`src/rtl/pc_fetch_sequencer_pkg.sv`:
```
// Shared types and constants for the PC/fetch sequencer.
package pc_seq_pkg;

  localparam int unsigned XLEN        = 32;
  localparam int unsigned INSTR_BYTES = 4;
  localparam logic [XLEN-1:0] NOP_INSTR = 32'h0000_0013;

  typedef enum logic [1:0] {
    IDLE,
    FETCH,
    ISSUE,
    HALT
  } pc_state_t;

  // Instruction addresses must sit on a 4-byte boundary.
  function automatic logic is_aligned(input logic [XLEN-1:0] addr);
    return (addr[1:0] == 2'b00);
  endfunction

endpackage

```
`src/rtl/pc_incrementer.sv`:
```
// Sequential next-PC adder; wraps modulo 2^XLEN with no carry out.
module pc_incrementer
  import pc_seq_pkg::*;
(
  input  logic [XLEN-1:0] pc_i,
  output logic [XLEN-1:0] pc_next_o
);

  assign pc_next_o = pc_i + XLEN'(INSTR_BYTES);

endmodule

```
`src/rtl/pc_fetch_sequencer.sv`:
```
// Program counter owner: issues fetches, holds the fetched word for decode,
// and selects the next PC from sequential, redirect, trap vector or halt.
module pc_fetch_sequencer
  import pc_seq_pkg::*;
#(
  parameter logic [XLEN-1:0] RESET_PC = 32'h0000_0000,
  parameter logic [XLEN-1:0] TRAP_VEC = 32'h0000_0100
) (
  input  logic            clk,
  input  logic            rst,
  output logic            imem_req,
  output logic [XLEN-1:0] imem_addr,
  input  logic            imem_ack,
  input  logic [XLEN-1:0] imem_rdata,
  output logic            instr_valid,
  output logic [XLEN-1:0] instr,
  output logic [XLEN-1:0] instr_pc,
  input  logic            stall,
  input  logic            redirect_valid,
  input  logic [XLEN-1:0] redirect_target,
  input  logic            halt,
  output logic            misalign_trap
);

  pc_state_t       state_q, state_d;
  logic [XLEN-1:0] pc_q, pc_d;
  logic [XLEN-1:0] instr_q, instr_d;
  logic [XLEN-1:0] instr_pc_q, instr_pc_d;
  logic            trap_q, trap_d;
  logic [XLEN-1:0] pc_plus4;

  pc_incrementer u_pc_inc (
    .pc_i      (pc_q),
    .pc_next_o (pc_plus4)
  );

  always_comb begin
    state_d    = state_q;
    pc_d       = pc_q;
    instr_d    = instr_q;
    instr_pc_d = instr_pc_q;
    trap_d     = trap_q;

    unique case (state_q)
      IDLE: state_d = FETCH;

      FETCH: begin
        if (imem_ack) begin
          instr_d    = imem_rdata;
          instr_pc_d = pc_q;
          state_d    = ISSUE;
        end
      end

      ISSUE: begin
        // A stalled ISSUE freezes everything; next-PC inputs matter only on release.
        if (!stall) begin
          if (halt) begin
            state_d = HALT;
          end else if (redirect_valid) begin
            if (is_aligned(redirect_target)) begin
              pc_d = redirect_target;
            end else begin
              pc_d   = TRAP_VEC;
              trap_d = 1'b1;
            end
            state_d = FETCH;
          end else begin
            pc_d    = pc_plus4;
            state_d = FETCH;
          end
        end
      end

      HALT: state_d = HALT;

      default: state_d = IDLE;
    endcase
  end

  always_ff @(posedge clk) begin
    if (rst) begin
      state_q    <= IDLE;
      pc_q       <= RESET_PC;
      instr_q    <= NOP_INSTR;
      instr_pc_q <= RESET_PC;
      trap_q     <= 1'b0;
    end else begin
      state_q    <= state_d;
      pc_q       <= pc_d;
      instr_q    <= instr_d;
      instr_pc_q <= instr_pc_d;
      trap_q     <= trap_d;
    end
  end

  assign imem_req      = (state_q == FETCH);
  assign imem_addr     = pc_q;
  assign instr_valid   = (state_q == ISSUE);
  assign instr         = instr_q;
  assign instr_pc      = instr_pc_q;
  assign misalign_trap = trap_q;

endmodule

```
`config.mk`:
```
export PLATFORM = ihp-sg13g2
export DESIGN_NAME = pc_fetch_sequencer
export DESIGN_NICKNAME = d
export VERILOG_FILES = /design/src/rtl/pc_fetch_sequencer_pkg.sv /design/src/rtl/pc_incrementer.sv /design/src/rtl/pc_fetch_sequencer.sv
export SDC_FILE = /design/constraint.sdc
export NUM_CORES = 1
export LEC_CHECK = 0
export BUFFER_PORTS_ARGS = -buffer_cell sg13g2_buf_4
export CORE_ASPECT_RATIO = 1.4
export CORE_MARGIN = 20
export CORE_UTILIZATION = 48
export DETAILED_ROUTE_END_ITERATION = 16
export PLACE_DENSITY = 0.8
export SYNTH_ARGS = -nofsm -noshare
export SYNTH_HDL_FRONTEND = slang
export SYNTH_HIERARCHICAL = 1
export SYNTH_SLANG_ARGS = --single-unit
```
`constraint.sdc`:
```
create_clock -name clk -period 1.3 [get_ports clk]
set_input_delay 0.26 -clock clk [delete_from_list [all_inputs] [get_ports clk]]
set_output_delay 0.26 -clock clk [all_outputs]
set_load 0.05 [all_outputs]
```
## After elaboration in Yosys (flattened, before gate mapping)

Index checks and enable logic that the tools add are counted.

| storage, ports and cells | value |
|---|---|
| register bits | 99 |
| input bits | 70 |
| logic and storage cells | 26 |

| operators by class | value |
|---|---|
| add/subtract/negate cells | 1 |
| equality and inequality tests | 5 |
| mux-type cells | 6 |
| bitwise gates (word level) | 3 |
| reduce and logical (&&, ||, !) cells | 6 |

Operators by type and width:

| kind | number |
|---|---|
| $mux W32 | 2 |
| $add A32 B3 Y32 const B | 1 |
| $pmux W2 S4 | 1 |
| $mux W2 | 3 |
| $reduce_and A5 Y1 | 1 |
| $eq A2 B2 Y1 const B | 2 |
| $logic_not A2 Y1 | 2 |
| $reduce_and A2 Y1 | 2 |
| $not A1 Y1 | 3 |
| $reduce_and A3 Y1 | 1 |
| $eq A2 B1 Y1 const B | 1 |
| $ne A2 B1 Y1 const B | 1 |
| $ne A2 B2 Y1 const B | 1 |

## Logic depth before layout (Yosys ltp)

Gate-level depths: netlist of the first run.

| logic depth | value |
|---|---|
| depth in word-level cells | 3 |
| mapped depth | 9 |
| depth with buffers taken out | 7 |

## Cells and area by module

Netlist of the first run, hierarchy kept.

Modules (own cells, without submodules):

| module | instances | cells an instance | area each (µm²) |
|---|---|---|---|
| pc_fetch_sequencer | 1 | 475 | 8651.1 |
| pc_incrementer | 1 | 82 | 930.8 |

## Worst setup path before layout of the first run

Ideal clock, no wire load.

| timing | value |
|---|---|
| path type | register to register |
| start | reg pc_q[3], in the netlist imem_addr[3] |
| end | reg pc_q[28], in the netlist imem_addr[28] |
| data arrival time | 1.452 ns |
| data required time | 1.162 ns |
| setup slack | -0.290 ns |
| cell stages (with the launch flop) | 10 |
| period minus slack after synthesis | 1.590 ns |
| cells stage by stage | dfrbpq_1 -> nand4_1 -> buf_4 -> or4_1 -> buf_4 -> nor4_1 -> xor2_1 -> nor2b_1 -> nor3_1 -> a221oi_1 |

| on the way | value |
|---|---|
| longest elaborated chain between the ends | 2 |

Ends and longest elaborated chain:

| item | RTL line | text |
|---|---|---|
| start: declaration | pc_fetch_sequencer.sv:26 | `logic [XLEN-1:0] pc_q, pc_d;` |
| start signal: assignment | pc_fetch_sequencer.sv:90 | `pc_q <= pc_d;` |
| $add A32 B3 Y32 | pc_incrementer.sv:9 | `assign pc_next_o = pc_i + XLEN'(INSTR_BYTES);` |
| via pc_plus4[28] | pc_fetch_sequencer.sv:30 | `logic [XLEN-1:0] pc_plus4;` |
| $mux W32 | pc_fetch_sequencer.sv:60 | `end else if (redirect_valid) begin` |

The timed path passes the listed nets, and every way through them passes these cells.
A chain may end at the register's enable or synchronous reset.

## Worst setup path in the final report of the first run

| timing | value |
|---|---|
| start | reg pc_q[2], in the netlist imem_addr[2] |
| end | reg pc_q[17], in the netlist imem_addr[17] |

Same word-level chain as after synthesis.

==> results of run 1 <==
==> area by class of cell <==
| type | instances | share of cell area [%] |
|---|---|---|
| Sequential cell | 99 | 34.0 |
| Multi-Input combinational cell | 372 | 29.2 |
| Timing Repair Buffer | 290 | 24.6 |
| Clock buffer | 17 | 5.21 |
| Tie cell | 99 | 4.99 |
| Inverter | 38 | 1.53 |
| Clock inverter | 13 | 0.492 |
==> flip-flops by register name (all words and copies together) (netlist names) <==
register	count
imem_addr	32
instr	32
instr_pc	32
state_q	2
misalign_trap	1
==> cells by family after synthesis <==
family / after synthesis / share of synthesized area (%)
multiplexers: 35 / 6.63
AO/OA/AOI/OAI: 68 / 8.09
XOR/XNOR: 29 / 4.39
other: 1 / 0.0757
flip-flops: 99 / 50.6
AND/OR/NAND/NOR: 240 / 22.7
buffers and inverters: 85 / 7.48
==> worst paths after layout <==
kind / end / slack, ns / cells past startpoint
worst max-delay path: imem_addr[17] / -0.26 / 11
worst min-delay path: misalign_trap / 0.12 / 2
worst max register to register: imem_addr[17] / -0.26 / 11
worst min register to register: instr_pc[13] / 0.30 / 2
==> critical path, delay by kind of cell, from the launching register on <==
family          cells  cell delay [ns]
simple gates        5             0.57
xor+xnor            1             0.10
buf+inv             4             0.37
compound gates      1             0.19
flops               1             0.18
==> layer usage <==
layer	global-route usage (%)	wire length [um]	up-vias
Metal1	-	-	2603
Metal2	26.4	12900	2227
Metal3	13.9	9720	153
Metal4	0.0563	806	0
Metal5	0	0	-
==> per-stage QoR <==
step                      utilization (%)  total power, mW
after floorplan                         -             4.71
after global placement               68.3             4.99
after detailed placement             68.3             5.01
after CTS                            73.2             7.81
after global routing                 74.4             7.97
final                                74.4             7.78
==> synthesized netlist by cell type <==
cell type	number	share of area (%)
buf_1	17	1.3
nand2b_1	1	0.095
or4_1	2	0.30
inv_1	37	2.1
xor2_1	11	1.7
nand2_2	1	0.11
nor4_1	4	0.45
nand4_1	11	1.2
mux2_1	35	6.6
buf_4	8	1.2
dfrbpq_1	99	51
nor2b_1	63	6.0
nand2_1	42	3.2
a21oi_1	34	3.2
nand3b_1	1	0.13
a221oi_1	29	4.4
o21ai_1	5	0.47
tiehi	1	0.076
buf_2	18	1.7
nor4_2	3	0.68
and4_1	1	0.15
nor2_1	6	0.45
nor3_1	34	3.2
and2_1	2	0.19
or2_1	34	3.2
nand3_1	35	3.3
xnor2_1	18	2.7
buf_8	4	0.98
inv_8	1	0.19
==> cell usage in the layout, fill, tap and decap left out, types with 15 or more instances in the layout <==
master / count
a21oi_1: 34
a221oi_1: 29
buf_1: 91
buf_16: 17
buf_2: 18
buf_4: 174
dfrbpq_1: 79
dfrbpq_2: 20
inv_1: 50
mux2_1: 35
nand2_1: 38
nand3_1: 35
nor2b_1: 48
nor2b_2: 15
nor3_1: 23
or2_1: 34
tiehi: 99
xnor2_1: 18
==> repair_timing <==
action,in CTS,in global routing
endpoints found under the setup margin,20,24
gates resized for setup,12,34
pin swaps,23,26
setup buffers,11,5
==> power by group through the flow <==
| stage | sequential [mW] | combinational, mW | clock [mW] |
|---|---|---|---|
| final | 4.25 | 0.738 | 2.80 |
| after detailed placement | 4.29 | 0.721 | 0 |
| after global routing | 4.25 | 0.791 | 2.93 |
| after global placement | 4.28 | 0.710 | 0 |
| after floorplan | 4.40 | 0.308 | 0 |
| after CTS | 4.25 | 0.725 | 2.84 |
==> results.toml, run 1 <==
[final_layout]
layout.nets = 987
antenna_cells = 0
drive_gt1_share_pct = 29.8
fill_cells = 839
multi_input_area_mm2 = 0.00421
final_cell_area_mm2 = 0.0144
area_growth_pct = 50.2
seq_area_mm2 = 0.00489
stdcell_count = 928

[floorplan]
die_x_um = 159
fp-row-count = 43
die_height_um = 207
core_area_mm2 = 0.0193
dieArea_mm2 = 0.0330
initial_core_util_pct = 49.5
nWellTaps = 0
pin_count = 169

[sta]
finalSetupViolCount = 25
tightest_slew_ns = 0.233
drv_fanout = 1
rsz0062_at_grt = "yes"
max_freq_ghz = 0.642
relSlewSlack_pct = 90.7
period_share_pct = 120
hold_viol = 0
setup_ws_ns = -0.257
maxSlewViolCount = 0
post-route-min-period_ns = 1.56
finClkSkew_ns = 0.00411
hold_slack_ns = 0.125
setup-tns-final_ns = -4.18

[global_routing]
grt_max_degree = 17
antenna_found_initial = 0
grt_pass1_vias = 5145
grt_use_total_pct = 9.66
grt.overflow.total = 0
grt_pass1_wl_um = 35900

[logic_synthesis]
ys_seq_elements = 99
yosysWarnings = 4
avgSynthCellArea_um2 = 17.2
post_synth_num_cell_types = 29
synthCells = 557
yosysSeqAreaShare_pct = 50.6
synthesis.area_mm2 = 0.00958

[placement]
pre_cts_ws_ns = -0.189
place_area_mm2 = 0.0132
dp_cells = 884
dp_hpwl_um = 19100
port-buffer-count = 168
gp_congestion = 0.609

[detailed_routing]
drcViolationCount = 0
vias_per_cell = 5.37
drtIter0Drc = 276
drt_pre_antenna_iters = 4
antenna_left = 0
wl_per_cell_um = 25.2
wl_um = 23400
vias = 4983

[pwr]
p_switching_mw = 1.35
leakagePower_nw = 429
p_sw_share_pct = 17.4
peakVddDrop_mv = 8.74
combinationalPowerShare_pct = 9.5
clockPowerShare_pct = 35.9
p_int_mw = 6.43
p_seq_share_pct = 54.6
power_density_mw_per_mm2 = 541

[clock_network]
clock-root-buffer = "buf_8"
cts_inserted_buffers = 17
clock_latency_ns = 0.29
h-tree-depth = 4
cts.clk_slew.worst_paths_ns = 0.03
hold_buffers = 0
cts_buffer_depth = 2
cts_tree = "done"
clock_sinks = 99

[setup_path]
worstPathRequired_ns = 1.43
cpMostUsedCell = "buf_8"
crit_path_cell_trace = "nand4_1 -> buf_4 -> buf_8 -> buf_8 -> nor4_2 -> buf_1 -> nand3_1 -> xnor2_1 -> nor2b_2 -> nor3_2 -> a221oi_1"
slowest_delay_ns = 0.19
endpoint_kind = "register"
cp.arrival_ns = 1.69
crit_type = "reg2reg"
cp-start-kind = "register"
cp_slowest_cell = "a221oi_1"
reg2reg_from = "imem_addr[2]"
startpoint = "imem_addr[2]"
cp_max_fo = 4

[run_status]
violations = "max-fanout violations, negative setup slack"
status = "finished with violations"

[hold_path]
hp-class = "in2reg"
min_from = "rst"

[run]
maxCapViolations = 0
(Power assumes the default switching activity.)
==> inputs of run 2 (changes only) <==
Settings changed: GPL_TIMING_DRIVEN set to 0.
==> run 2 against run 1 <==
  * The flow still finishes with violations (max-fanout violations, negative setup slack)
  * Clock power about the same
  * Die area is the same
  * Routed wire length increased by 14%
  * Largest cell class unchanged
  * Sequential share of layout area is 0.59 points lower
  * Worst setup slack got worse by 0.020 ns
  * Clock skew shrank 0.00076 ns
  * Non-clock buffer count increased by 5
  * Largest power group unchanged
==> results.toml, run 2 (synthesis results as in run 1) <==
[floorplan]
die_x_um = 159
fp-row-count = 43
initial_core_util_pct = 49.5
dieArea_mm2 = 0.0330
core_area_mm2 = 0.0193
die_height_um = 207
nWellTaps = 0
pin_count = 169

[clock_network]
hold_buffers = 0
clock_latency_ns = 0.30
cts_tree = "done"
cts_inserted_buffers = 17
clock-root-buffer = "buf_8"
cts_buffer_depth = 2
clock_sinks = 99
h-tree-depth = 4
cts.clk_slew.worst_paths_ns = 0.03

[hold_path]
hp-class = "in2reg"

[detailed_routing]
vias = 5292
wl_um = 26700
drt_pre_antenna_iters = 4
drtIter0Drc = 376
vias_per_cell = 5.67
antenna_left = 0
drcViolationCount = 0
wl_per_cell_um = 28.6

[final_layout]
fill_cells = 819
area_growth_pct = 52.8
seq_area_mm2 = 0.00489
drive_gt1_share_pct = 33.0
multi_input_area_mm2 = 0.00429
layout.nets = 992
final_common_cell = "buf_4"
antenna_cells = 0
stdcell_count = 933
final_cell_mix = "177 x buf_4, 99 x tiehi, 80 x buf_1, 79 x dfrbpq_1, 50 x inv_1"

[sta]
rsz0062_at_grt = "yes"
drv_fanout = 1
period_share_pct = 121
maxSlewViolCount = 0
tightest_slew_ns = 0.386
max_freq_ghz = 0.634
finalSetupViolCount = 22
post-route-min-period_ns = 1.58
hold_slack_ns = 0.150
relSlewSlack_pct = 84.6
finClkSkew_ns = 0.00335
setup_ws_ns = -0.276
hold_viol = 0

[setup_path]
endpoint_kind = "register"
cp.arrival_ns = 1.70
worstPathRequired_ns = 1.43
cp-start-kind = "register"
cp_max_fo = 6
crit_type = "reg2reg"

[placement]
dp_cells = 863
dp_hpwl_um = 21000
gp_congestion = 0.604
port-buffer-count = 166

[run_status]
violations = "max-fanout violations, negative setup slack"
status = "finished with violations"

[pwr]
peakVddDrop_mv = 12.8
p_total_mw = 7.85
leakagePower_nw = 418
power_density_mw_per_mm2 = 536

[global_routing]
antenna_found_initial = 0
grt.overflow.total = 0
grt_max_degree = 17
grt_pass1_wl_um = 39500
grt_pass1_vias = 5277
grt_use_total_pct = 10.8

[run]
maxCapViolations = 0
==> run 2: worst paths after layout <==
check / from / cells after the start / end / slack [ns]
max: imem_addr[8] / 10 / imem_addr[13] / -0.28
min: redirect_target[2] / 3 / imem_addr[2] / 0.15
max reg2reg: imem_addr[8] / 10 / imem_addr[13] / -0.28
min reg2reg: instr_pc[23] / 2 / instr_pc[23] / 0.30
==> run 2: stage by stage <==
step	TNS [ns]	cell area, um^2	utilization (%)	setup WS (ns)
after floorplan	-1.33	10400	-	-0.141
after global placement	-2.07	12800	66.1	-0.192
after detailed placement	-14.83	13100	67.7	-0.480
after CTS	-2.64	14300	73.8	-0.239
after global routing	-6.00	14600	75.7	-0.359
final	-4.37	14600	75.7	-0.276
==> run 2: layout make-up <==
class	instances	share of cell area, %
plain buffers	47	3.46
clock buffers	17	5.12
clock inverters	13	0.483
inverters	38	1.50
multi-input cells	372	29.3
flip-flops and latches	99	33.4
tie cells	99	4.91
repair buffers	248	21.9
==> run 2: critical path, cell delays in order, from the launching register on <==
cell and delay, ns:
dfrbpq_2 0.19, buf_1 0.18, nand2_2 0.12, nor4_2 0.16, buf_2 0.14, buf_8 0.08, nand2_2 0.04, xnor2_1 0.10
nor2b_2 0.14, nor3_2 0.05, a221oi_1 0.20
==> run 2: metal layers <==
metal / up-vias / global-route usage [%] / wire, um
Metal5: - / 0 / 0
Metal2: 2407 / 30.1 / 14400
Metal3: 263 / 14.9 / 10600
Metal1: 2622 / - / -
Metal4: 0 / 0.211 / 1700
==> run 2: repair_timing <==
| item | CTS | global route |
|---|---|---|
| pin swaps | 26 | 35 |
| resized for setup | 32 | 46 |
| endpoints found under the hold margin | 0 | 0 |
| setup endpoints to repair | 55 | 44 |
| setup buffers | 27 | 17 |
==> run 2: where the power goes <==
| part | switching [mW] | internal (mW) |
|---|---|---|
| logic | 0.423 | 0.362 |
| clock network | 0.944 | 1.87 |
| registers | 0.0368 | 4.22 |
==> inputs of run 3 (changes only) <==
Settings changed: BUFFER_PORTS_ARGS -buffer_cell sg13g2_buf_4 to -buffer_cell sg13g2_buf_2, CAP_MARGIN set to 20.
==> run 3 against run 2 <==
  * Total power down 1.3%
  * Global-route usage down 0.38 points
  * Register-to-register slack worse by 0.05 ns
  * The run still ends with max-fanout violations, negative setup slack unresolved
  * Final cell count down 0.86%
  * Largest cell class unchanged
  * Sequential cell count unchanged
  * Critical path type unchanged
  * Clock skew about the same
  * Highest routed layer is now Metal5
  * Clock power about the same
  * Worst setup slack worse by 0.053 ns
  * Sequential share of layout area up 2.7 points
  * First-iteration DRC count up 20%
  * Critical path depth unchanged
==> results.toml, run 3 (synthesis results as in run 1) <==
[clock_network]
hold_buffers = 0
clock_latency_ns = 0.30
h-tree-depth = 4
cts_tree = "done"
clock_sinks = 99
cts.clk_slew.worst_paths_ns = 0.03
clock-root-buffer = "buf_8"
cts_inserted_buffers = 17
cts_buffer_depth = 2

[detailed_routing]
drt_pre_antenna_iters = 4
antenna_left = 0
drtIter0Drc = 451
vias = 5303
wl_um = 25800
vias_per_cell = 5.73
wl_per_cell_um = 27.8
drcViolationCount = 0

[run_status]
status = "finished with violations"
violations = "max-fanout violations, negative setup slack"

[run]
maxCapViolations = 0

[pwr]
leakagePower_nw = 454
p_total_mw = 7.76
peakVddDrop_mv = 15.9
power_density_mw_per_mm2 = 572

[sta]
period_share_pct = 125
rsz0062_at_grt = "yes"
relSlewSlack_pct = 82.3
drv_fanout = 1
post-route-min-period_ns = 1.63
finClkSkew_ns = 0.00368
finalSetupViolCount = 21
max_freq_ghz = 0.614
setup-tns-final_ns = -5.23
tightest_slew_ns = 0.443
maxSlewViolCount = 0
hold_viol = 0
setup_ws_ns = -0.329

[floorplan]
dieArea_mm2 = 0.0330
core_area_mm2 = 0.0193
die_x_um = 159
nWellTaps = 0
die_height_um = 207
fp-row-count = 43
initial_core_util_pct = 49.5
pin_count = 169

[global_routing]
grt_pass1_vias = 5102
antenna_found_initial = 0
grt_pass1_wl_um = 37800
grt_use_total_pct = 10.4
grt_max_degree = 17
grt.overflow.total = 0

[final_layout]
final_cell_mix = "192 x buf_2, 99 x tiehi, 78 x dfrbpq_1, 74 x buf_1, 50 x inv_1"
antenna_cells = 0
layout.nets = 984
fin_util_pct = 70.1
area_growth_pct = 41.5
stdcell_count = 925
final_common_cell = "buf_2"
drive_gt1_share_pct = 31.9

[setup_path]
startpoint = "imem_addr[5]"
r2r_end = "imem_addr[28]"
endpoint_kind = "register"
cp_max_fo = 4
worstPathRequired_ns = 1.45
crit_type = "reg2reg"
rr_worst_depth = 10
cp.arrival_ns = 1.78
r2r_slack_ns = -0.33
critPathCapture = "imem_addr[28]"
cp-start-kind = "register"
reg2reg_from = "imem_addr[5]"

[hold_path]
hp-class = "in2reg"

[placement]
dp_hpwl_um = 20400
gp_congestion = 0.612
dp_cells = 863
pre_cts_ws_ns = -0.488
port-buffer-count = 166
[run 3: cell types whose count changed in the layout (fill, tap and decap cells not counted), moves of 4 or more]
cell and delta:
buf_8 -5, buf_4 -163, nor3_1 +5, nor2b_1 +4
nor3_2 -5, buf_2 +166, nor2b_2 -4, buf_1 -6
[run 3: worst min-delay path by stage]
stage,from,endpoint,slack (ns),cells past startpoint
2_1_floorplan,state_q[0],state_q[1],0.30,2
3_3_place_gp,misalign_trap,misalign_trap,0.29,2
3_5_place_dp,instr_pc[15],instr_pc[15],0.29,2
4_1_cts,redirect_target[6],imem_addr[6],0.12,3
5_1_grt,redirect_target[6],imem_addr[6],0.12,3
6_report,redirect_target[6],imem_addr[6],0.15,3
[run 3: area by class of cell]
class | instances | area, um^2
fill | 904 | 5790
sequential | 99 | 4890
multi-input combinational | 372 | 4230
timing repair buffer | 240 | 2180
clock buffer | 17 | 749
tie | 99 | 719
buffer | 47 | 512
inverter | 38 | 220
clock inverter | 13 | 70.8
[run 3: metal layers]
| layer | part of all wire [%] | up-vias | global-route usage [%] | routed length, um |
|---|---|---|---|---|
| Metal2 | 54 | 2422 | 28.6 | 13800 |
| Metal4 | 6.2 | 6 | 0.380 | 1610 |
| Metal1 | - | 2614 | - | - |
| Metal5 | 0.15 | - | 0 | 38 |
| Metal3 | 40 | 261 | 14.5 | 10300 |
[run 3: timing repair]
action | CTS | global route
setup endpoints to repair | 54 | 43
hold endpoints to repair | 0 | 0
pin swaps | 19 | 29
gates resized for setup | 21 | 43
setup buffers | 22 | 13
[run 3: critical path, stage by stage (launching register included)]
cell and delay (ns):
dfrbpq_2 0.19, nand4_1 0.13, buf_4 0.11, or4_1 0.22, buf_8 0.10, buf_16 0.07, nor4_2 0.12, xor2_1 0.18
nor2b_2 0.16, nor3_2 0.05, a221oi_1 0.14
[run 3: through the flow]
| stage | instance area [um^2] | hold slack [ns] |
|---|---|---|
| finish | 13600 | 0.153 |
| global route | 13600 | 0.119 |
| CTS | 13300 | 0.120 |
| detailed placement | 12200 | 0.288 |
| global placement | 11900 | 0.287 |
| floorplan | 10400 | 0.298 |
[run 3: report_power, final]
group | switching, mW | internal, mW
Combinational | 0.417 | 0.288
Sequential | 0.0366 | 4.22
Clock | 0.925 | 1.87
